[src/rtl/frame_deserializer.sv]
// Receive-side deframer: hunts for HEADER, collects NUM_CHANNELS payload bytes,
// checks FOOTER, and publishes the reassembled word or flags the dropped frame.
module frame_deserializer #(
  parameter int         NUM_CHANNELS = 4,
  parameter logic [7:0] HEADER       = 8'hAA,
  parameter logic [7:0] FOOTER       = 8'hFF,
  parameter int         TIMEOUT      = 16,
  parameter int         CNT_W        = 16
) (
  input  logic                      clk,
  input  logic                      rst_n,
  input  logic [7:0]                in_data,
  input  logic                      in_valid,
  output logic [8*NUM_CHANNELS-1:0] frame_data,
  output logic                      frame_valid,
  output logic                      frame_err,
  output logic [1:0]                err_code,
  output logic [CNT_W-1:0]          frame_count,
  output logic [CNT_W-1:0]          err_count
);

  localparam int IDX_W = (NUM_CHANNELS > 1) ? $clog2(NUM_CHANNELS) : 1;
  localparam int GAP_W = (TIMEOUT > 1) ? $clog2(TIMEOUT) : 1;
  localparam logic [IDX_W-1:0] LAST_IDX = IDX_W'(NUM_CHANNELS - 1);
  localparam logic [GAP_W-1:0] GAP_LAST = GAP_W'((TIMEOUT > 0) ? TIMEOUT - 1 : 0);

  typedef enum logic [1:0] {
    HUNT       = 2'd0,
    DATA       = 2'd1,
    FOOTER_CHK = 2'd2
  } state_t;

  state_t                           state, state_nxt;
  logic [IDX_W-1:0]                 idx, idx_nxt;
  logic [GAP_W-1:0]                 gap, gap_nxt;
  logic [NUM_CHANNELS-1:0][7:0]     shadow;
  logic                             store, good, bad_footer, timed_out;
  logic                             timeout_hit;

  // The gap counter only needs to reach TIMEOUT-1; the next idle cycle is the abort.
  assign timeout_hit = (TIMEOUT != 0) && (gap == GAP_LAST);

  always_ff @(posedge clk or negedge rst_n) begin
    if (!rst_n) begin
      state <= HUNT;
      idx   <= '0;
      gap   <= '0;
    end else begin
      state <= state_nxt;
      idx   <= idx_nxt;
      gap   <= gap_nxt;
    end
  end

  always_comb begin
    state_nxt  = state;
    idx_nxt    = idx;
    gap_nxt    = gap;
    store      = 1'b0;
    good       = 1'b0;
    bad_footer = 1'b0;
    timed_out  = 1'b0;
    case (state)
      HUNT: begin
        gap_nxt = '0;
        if (in_valid && in_data == HEADER) begin
          state_nxt = DATA;
          idx_nxt   = '0;
        end
      end
      DATA: begin
        if (in_valid) begin
          store   = 1'b1;
          gap_nxt = '0;
          if (idx == LAST_IDX) state_nxt = FOOTER_CHK;
          else                 idx_nxt   = idx + 1'b1;
        end else if (timeout_hit) begin
          timed_out = 1'b1;
          state_nxt = HUNT;
          gap_nxt   = '0;
        end else if (TIMEOUT != 0) begin
          gap_nxt = gap + 1'b1;
        end
      end
      FOOTER_CHK: begin
        if (in_valid) begin
          gap_nxt = '0;
          if (in_data == FOOTER) begin
            good      = 1'b1;
            state_nxt = HUNT;
          end else begin
            // A wrong footer that is itself a header starts the next frame at once.
            bad_footer = 1'b1;
            if (in_data == HEADER) begin
              state_nxt = DATA;
              idx_nxt   = '0;
            end else begin
              state_nxt = HUNT;
            end
          end
        end else if (timeout_hit) begin
          timed_out = 1'b1;
          state_nxt = HUNT;
          gap_nxt   = '0;
        end else if (TIMEOUT != 0) begin
          gap_nxt = gap + 1'b1;
        end
      end
      default: begin
        state_nxt = HUNT;
        idx_nxt   = '0;
        gap_nxt   = '0;
      end
    endcase
  end

  always_ff @(posedge clk or negedge rst_n) begin
    if (!rst_n) begin
      shadow      <= '0;
      frame_data  <= '0;
      frame_valid <= 1'b0;
      frame_err   <= 1'b0;
      err_code    <= 2'b00;
      frame_count <= '0;
      err_count   <= '0;
    end else begin
      if (store) shadow[idx] <= in_data;
      frame_valid <= good;
      frame_err   <= bad_footer | timed_out;
      if (good) frame_data <= shadow;
      if (bad_footer)     err_code <= 2'b01;
      else if (timed_out) err_code <= 2'b10;
      // Both counters stick at all-ones rather than wrapping.
      if (good && frame_count != {CNT_W{1'b1}})
        frame_count <= frame_count + 1'b1;
      if ((bad_footer || timed_out) && err_count != {CNT_W{1'b1}})
        err_count <= err_count + 1'b1;
    end
  end

endmodule

[config.mk]
export PLATFORM = ihp-sg13g2
export DESIGN_NAME = frame_deserializer
export DESIGN_NICKNAME = d
export VERILOG_FILES = /design/src/rtl/frame_deserializer.sv
export SDC_FILE = /design/constraint.sdc
export NUM_CORES = 1
export LEC_CHECK = 0
export BUFFER_PORTS_ARGS = -buffer_cell sg13g2_buf_2
export CAP_MARGIN = 20
export CELL_PAD_IN_SITES_DETAIL_PLACEMENT = 1
export CELL_PAD_IN_SITES_GLOBAL_PLACEMENT = 1
export CORE_AREA = 22 22 176 179
export DETAILED_ROUTE_END_ITERATION = 7
export DIE_AREA = 0 0 198 201
export GPL_ROUTABILITY_DRIVEN = 1
export PLACE_DENSITY_LB_ADDON = 0.1
export SLEW_MARGIN = 20
export SYNTH_ARGS = -nofsm -noshare
export SYNTH_HDL_FRONTEND = slang
export SYNTH_SLANG_ARGS = --single-unit
[constraint.sdc]
create_clock -name clk -period 1.5 [get_ports clk]
set_input_delay 0.15 -clock clk [delete_from_list [all_inputs] [get_ports clk]]
set_output_delay 0.15 -clock clk [all_outputs]
set_load 0.03 [all_outputs]
==> flow_summary.toml, run 1 <==
[drt]
drt_wl_total_um = 15100
dr.first_iter.drc_count = 105
vias = 2889
vias_per_cell = 6.13
postRouteAntennaNets = 0
drt_pass1_iterations = 4
wire_per_inst_um = 32.1
drcViolationCount = 0

[clock_tree]
clock_sinks = 108
cts_made_buffers = 17
post_cts_resized = 0
clk_pin_slew_ps = 30
htreeDepth = 4
cts_setup_buffers = 0
clock_path_buffers = 2
cts_root_buf = "buf_8"
clock_latency_ps = 300
cts.hold.buffers_added = 0
cts_tree = "done"

[grt]
gr-total-overflow = 0
antenna_found_initial = 0
grt_max_degree = 17
grt_first_pass_wirelength_um = 23800
grt_usage = 0.0536
grt_pass1_vias = 3335

[floorplanning]
io_pins = 79
die_w_um = 198
die_area_um2 = 39800
die_h_um = 201
core_um2 = 23800
tapCellCount = 0
start_util = 0.343
rows = 41

[logic_synthesis]
ys_seq_area_frac = 0.649
synth_fp_nets = 348
yosysUniqueCellTypes = 27
synth_warnings = 1
syn_inst = 337
synth_area_um2 = 8160
synth_seq_cells = 108
avgSynthCellArea_um2 = 24.2

[timing]
tns_ps = 0
period_share = 0.914
slew_headroom = 0.895
tightest_slew_ps = 262
setup_viol = 0
fanout_violations = 1
drv_slew = 0
hold_ws_ps = 89.8
fin_crit_ps = 1370
skew_ps = 7.72
rsz0062_at_grt = "no"
fmax_mhz = 729
hold_viol = 0

[place]
routabilityCongestion = 0.513
dpl.hpwl_um = 11800
dp_cells = 450
place_area_um2 = 9110
numPortBuffers = 78

[setup_path]
crit_type = "reg -> reg"
reg2reg_from = "state[1]"
cp_max_fo = 6
r2r_end = "err_count[10]"
crit_start = "state[1]"
path_cells = "xor2_1 -> nand3b_1 -> a221oi_1 -> buf_1 -> nand4_1 -> xnor2_1"
reg2reg_depth = 6
critPathSlowestCell = "dfrbpq_1"
reg2reg_slack_ps = 130
worst_ep_arrival_time_ps = 1550
required_ps = 1670
cpPeakStageDelay_ps = 250
worst_setup_path_start_kind = "register"
end_kind = "register"

[cells_and_area]
final_cell_count_no_fill = 471
drive_gt1_frac = 0.214
syn2layout_area_growth_pct = 21.2
nNetsFinal = 480
n_antenna_cell = 0
stdcell_area_um2 = 9880
final_cell_mix = "dfrbpq_1, buf_2, mux2_1"
final_common_cell = "dfrbpq_1"

[job]
maxCapViolations = 0

[pwr]
p_per_area_nw_per_um2 = 666
switching_share = 0.141
power_frac_clock = 0.366
peakVddDrop_uv = 9780
p_comb_frac = 0.024
seq_power_share = 0.611
intPower_mw = 5.65
power_switching_uw = 932
leakagePower_nw = 899
power_mw = 6.59

[run_status]
status = "finished, violations left"
violations = "fanout limit"

[worst_hold_path]
hold_class = "in -> reg"
whs_endpoint = "shadow[31]"
holdPathStages = 2
holdCritStartpoint = "in_data[7]"
## power by group through the flow
stage	Sequential, mW	Clock, mW	Combinational (mW)
after floorplan	4.05	0	0.0623
after global placement	4.06	0	0.156
after detailed placement	4.06	0	0.158
after CTS	4.02	2.47	0.160
after global routing	4.03	2.57	0.175
final	4.02	2.41	0.155
## kinds of logic (layout without fill, tap and decap cells)
group | Yosys count | in the layout | share of synthesized area
flops | 108 | 108 | 0.649
mux | 70 | 70 | 0.156
compound gates | 19 | 19 | 0.0234
buf+inv | 23 | 157 | 0.0207
xor+xnor | 26 | 26 | 0.0463
simple gates | 91 | 91 | 0.105
## critical path: cells and delay by family (launching register included)
| kind | cells | cell delay (ps) |
|---|---|---|
| flops | 1 | 250 |
| simple gates | 2 | 340 |
| buf+inv | 1 | 170 |
| compound gates | 1 | 220 |
| xor+xnor | 2 | 270 |
## sequential cells by signal (all words and copies together) (netlist names)
| signal | count |
|---|---|
| idx | 2 |
| err_count | 16 |
| frame_count | 16 |
| frame_err | 1 |
| err_code | 2 |
| gap | 4 |
| frame_valid | 1 |
| state | 2 |
| frame_data | 32 |
| shadow | 32 |
## cell usage after synthesis, drive strengths merged
cell,count,area [um2]
dfrbpq,108,5290
mux2,70,1270
nand2,17,123
nor2,15,109
xnor2,15,218
buf,12,109
inv,11,59.9
nand4,11,120
xor2,11,160
nand3,10,90.7
a21oi,8,72.6
and4,8,116
nor3,8,72.6
nand2b,6,54.4
o21ai,6,54.4
a21o,3,38.1
and2,3,27.2
and3,3,38.1
nor4,3,32.7
or2,3,27.2
nand3b,2,25.4
a221oi,1,14.5
a22oi,1,10.8
nor2b,1,9.07
or3,1,12.7
## worst max path at each step
stage	endpoint	slack (ps)	cells past startpoint
floorplan	err_count[10]	120	6
global placement	err_count[10]	150	6
detailed placement	frame_count[9]	110	7
CTS	err_count[10]	120	6
global route	err_count[10]	10	6
finish	err_count[10]	130	6
## layout make-up
cell class,instances,area [um2]
flip-flops and latches,108,5290
clock buffers,17,749
inverters,11,59.9
clock inverters,4,21.8
repair buffers,125,1070
multi-input cells,206,2700
fillers,1526,13900
## metal layers
layer	track usage	up-vias	wire length, um
Metal1	-	1554	-
Metal2	0.133	1321	8200
Metal3	0.0869	14	6870
Metal4	0	0	50
Metal5	0	-	0
## metrics by stage
step / worst slack (ps) / utilization
CTS: 123 / 0.415
global route: 13.5 / 0.415
detailed placement: 110 / 0.383
floorplan: 121 / -
finish: 129 / 0.415
global placement: 152 / 0.383
(Power assumes the default switching activity.)
==> inputs of run 2 (changes only) <==
- CORE_AREA: 22 22 176 179 -> 22 22 153 207
- DIE_AREA: 0 0 198 201 -> 0 0 175 229
==> run 2 against run 1 <==
The run still ends with fanout limit unresolved. Clock skew rose by 0.62 ps. Sequential power barely moved. Combinational power barely moved. Clock power barely moved. Global-route usage rose by 0.074 points. Worst setup slack improved by 19 ps. Sequential share of layout area fell by 0.21 points. First-iteration DRC count rose by 4.8%. Design area rose by 0.39%. Maximum frequency rose by 1.4%. Critical path depth rose by 1. Critical path type unchanged. Critical endpoint is now err_count[3].
==> flow_summary.toml, run 2 (synthesis results as in run 1) <==
[timing]
fmax_mhz = 740
drv_slew = 0
hold_viol = 0
slew_headroom = 0.897
tightest_slew_ps = 259
fin_crit_ps = 1350
fanout_violations = 1
rsz0062_at_grt = "no"
period_share = 0.901
setup_viol = 0
skew_ps = 8.34
tns_ps = 0

[clock_tree]
clock_latency_ps = 300
post_cts_resized = 0
cts.hold.buffers_added = 0
clock_path_buffers = 2
clk_pin_slew_ps = 30
htreeDepth = 4
cts_made_buffers = 17
cts_setup_buffers = 0
clock_sinks = 108
cts_root_buf = "buf_8"
cts_tree = "done"

[setup_path]
critPathSlowestCell = "dfrbpq_1"
reg2reg_from = "state[0]"
cpPeakStageDelay_ps = 260
worst_setup_path_start_kind = "register"
reg2reg_depth = 7
reg2reg_slack_ps = 150
path_cells = "xor2_1 -> nand3b_1 -> buf_1 -> nand2_1 -> buf_2 -> nand4_1 -> mux2_1"
r2r_end = "err_count[3]"
cp_max_fo = 8
path_delay_family = "simple AND/OR/NAND/NOR gates"
end_kind = "register"
required_ps = 1680
crit_type = "reg -> reg"
worst_ep_arrival_time_ps = 1530
critPathBufInv = 2

[drt]
drt-metal2-wl_um = 8700
postRouteAntennaNets = 0
metal3WireLength_um = 6790
drt_pass1_iterations = 4
drcViolationCount = 0
drt_wl_total_um = 15500
vias = 2936
dr.first_iter.drc_count = 110
vias_per_cell = 6.23
routed-wl-metal4_um = 11
wire_per_inst_um = 32.9

[grt]
antenna_found_initial = 0
grt_usage = 0.0543
grt_util_metal3 = 0.0842
gr-total-overflow = 0
grt_first_pass_wirelength_um = 23600
use_metal4 = 0
grt_max_degree = 17
grt_pass1_vias = 3329
top_usage_layer = "Metal2"
grtUsagemetal2 = 0.140

[pwr]
peakVddDrop_uv = 10900
p_per_area_nw_per_um2 = 666
leakagePower_nw = 889

[run_status]
status = "finished, violations left"
violations = "fanout limit"

[floorplanning]
rows = 48
core_um2 = 23700
io_pins = 79
start_util = 0.344
tapCellCount = 0
die_h_um = 229
die_area_um2 = 40100
die_w_um = 175

[place]
numPortBuffers = 78
dpl.hpwl_um = 12100
routabilityCongestion = 0.522

[worst_hold_path]
holdPathStages = 2
hold_class = "in -> reg"
whs_endpoint = "shadow[31]"
holdCritStartpoint = "in_data[7]"

[cells_and_area]
drive_gt1_frac = 0.225
top_regs = "frame_data: 32 flops, shadow: 32 flops"
syn2layout_area_growth_pct = 21.6
final_util = 0.419
final_cell_mix = "dfrbpq_1, buf_2, mux2_1"
n_antenna_cell = 0
nNetsFinal = 480
final_common_cell = "dfrbpq_1"

[job]
maxCapViolations = 0
-- run 2: through the flow --
step           instance area [um2]  setup slack [ps]  power, mW  hold slack (ps)  instances
4_1_cts                       9920               157       6.66             66.3        471
3_5_place_dp                  9150               135       4.22              286        450
2_1_floorplan                 8160               121       4.11              247        337
5_1_grt                       9920              51.7       6.77             69.2        471
3_3_place_gp                  9150               163       4.21              278        450
6_report                      9920               148       6.60             86.5        471
-- run 2: worst max path at each step --
stage | slack [ps] | start | to | depth (start not counted)
after floorplan | 120 | err_count[1] | err_count[10] | 6
after global placement | 160 | in_data[0] | frame_count[10] | 8
after detailed placement | 130 | in_data[5] | frame_data[27] | 6
after CTS | 160 | gap[0] | err_count[3] | 7
after global routing | 50 | gap[0] | err_count[10] | 6
final | 150 | state[0] | err_count[3] | 7
-- run 2: power by group --
part | switching (mW) | internal, mW
clock network | 0.822 | 1.60
registers | 0.0366 | 3.98
logic | 0.0907 | 0.0661
total | 0.950 | 5.65
-- run 2: metal layers --
| layer | share of wire | up-vias |
|---|---|---|
| Metal5 | 0 | - |
| Metal4 | 0.00071 | 0 |
| Metal3 | 0.44 | 4 |
| Metal2 | 0.56 | 1390 |
| Metal1 | - | 1542 |
-- run 2: area by class of cell --
cell class                      instances  area [um2]
Multi-Input combinational cell        206        2700
Sequential cell                       108        5290
Inverter                               11        59.9
Timing Repair Buffer                  125        1100
Clock buffer                           17         749
Fill cell                            1522       13800
Clock inverter                          4        21.8
==> inputs of run 3 (changes only) <==
==> constraint.sdc (replaced) <==
create_clock -name clk -period 1.5 [get_ports clk]
set_input_delay 0.15 -clock clk [delete_from_list [all_inputs] [get_ports clk]]
set_output_delay 0.15 -clock clk [all_outputs]
set_load 0.1 [all_outputs]
==> run 3 against run 2 <==
The flow still finishes with violations (fanout limit). Routed wire length decreased by 1.0%. Via count decreased by 0.99%. Cell count increased by 2.3%. Count of clock-buffer cells in the layout increased by 11. Sequential share of layout area decreased by 0.34 points. Highest routed layer unchanged.
==> flow_summary.toml, run 3 (synthesis results as in run 1) <==
[run_status]
status = "finished, violations left"
violations = "fanout limit"

[clock_tree]
clk_pin_slew_ps = 30
cts_tree = "done"
cts_root_buf = "buf_8"
cts_setup_buffers = 0
post_cts_resized = 0
clock_path_buffers = 2
clock_sinks = 108
cts_made_buffers = 17
clock_latency_ps = 300
htreeDepth = 4
cts.hold.buffers_added = 0

[pwr]
p_per_area_nw_per_um2 = 671
peakVddDrop_uv = 8450
leakagePower_nw = 880
power_mw = 6.72

[grt]
grt_first_pass_wirelength_um = 24000
grt_pass1_vias = 3380
gr-total-overflow = 0
grt_usage = 0.0543
antenna_found_initial = 0
grt_max_degree = 17

[cells_and_area]
final_util = 0.423
syn2layout_area_growth_pct = 22.8
drive_gt1_frac = 0.230
n_antenna_cell = 0
final_cell_mix = "dfrbpq_1, buf_2, mux2_1"
top_regs = "frame_data: 32 flops, shadow: 32 flops"
final_common_cell = "dfrbpq_1"
nNetsFinal = 480

[drt]
drt_pass1_iterations = 4
vias_per_cell = 6.03
drcViolationCount = 0
postRouteAntennaNets = 0
drt_wl_total_um = 15300
vias = 2907
dr.first_iter.drc_count = 77
wire_per_inst_um = 31.8

[timing]
fanout_violations = 1
drv_slew = 0
slew_headroom = 0.903
fin_crit_ps = 1310
fmax_mhz = 765
rsz0062_at_grt = "no"
tns_ps = 0
skew_ps = 3.32
hold_viol = 0
tightest_slew_ps = 244
setup_viol = 0
setup_ws_ps = 193
hold_ws_ps = 82.6
period_share = 0.872

[setup_path]
r2r_end = "frame_count[5]"
reg2reg_from = "state[1]"
end_kind = "register"
critPathBufInv = 1
worst_ep_arrival_time_ps = 1480
cp_max_fo = 8
cpPeakStageDelay_ps = 250
path_delay_family = "simple AND/OR/NAND/NOR gates"
path_cells = "nor2b_1 -> and4_1 -> o21ai_1 -> buf_1 -> nor3_1 -> xor2_1"
crit_type = "reg -> reg"
reg2reg_depth = 6
worst_setup_path_start_kind = "register"
crit_start = "state[1]"
required_ps = 1670
critPathSlowestCell = "dfrbpq_1"
reg2reg_slack_ps = 190

[floorplanning]
rows = 48
start_util = 0.344
core_um2 = 23700
die_w_um = 175
io_pins = 79
die_h_um = 229
tapCellCount = 0
die_area_um2 = 40100

[worst_hold_path]
holdCritStartpoint = "in_data[1]"
hold_class = "in -> reg"
whs_endpoint = "shadow[1]"
holdPathStages = 2

[place]
dpl.hpwl_um = 12100
pre_cts_ws_ps = 70.1
routabilityCongestion = 0.530
numPortBuffers = 78

[job]
maxCapViolations = 0
## run 3: cell types whose count changed in the layout (fill, tap and decap cells not counted), sizes merged
cell,delta
buf,+11
## run 3: final cells by class
type	count	area (um2)
Inverter	11	59.9
Timing Repair Buffer	125	1100
Sequential cell	108	5310
Fill cell	1537	13700
Multi-Input combinational cell	206	2700
Clock buffer	28	829
Clock inverter	4	21.8
## run 3: report_power, final
group          internal, mW  total [mW]  switching [mW]
Sequential             3.98        4.02          0.0363
Clock                  1.69        2.52           0.836
Combinational        0.0661       0.172           0.106
Total                  5.74        6.72           0.979
## run 3: stage by stage
stage	area, um2	cells
6_report	10000	482
5_1_grt	10000	482
4_1_cts	10000	482
3_5_place_dp	9160	450
3_3_place_gp	9160	450
2_1_floorplan	8170	337
## run 3: how the worst max path moves through the flow
stage	endpoint	cells after the start
global route	frame_count[5]	6
CTS	frame_count[2]	6
global placement	frame_count[2]	7
floorplan	frame_count[6]	6
detailed placement	frame_count[2]	7
finish	frame_count[5]	6
## run 3: per-layer routing
| layer | track usage | wire length (um) | vias up |
|---|---|---|---|
| Metal1 | - | - | 1548 |
| Metal2 | 0.138 | 8610 | 1351 |
| Metal3 | 0.0858 | 6720 | 8 |
| Metal4 | 0 | 17 | 0 |
| Metal5 | 0 | 0 | - |
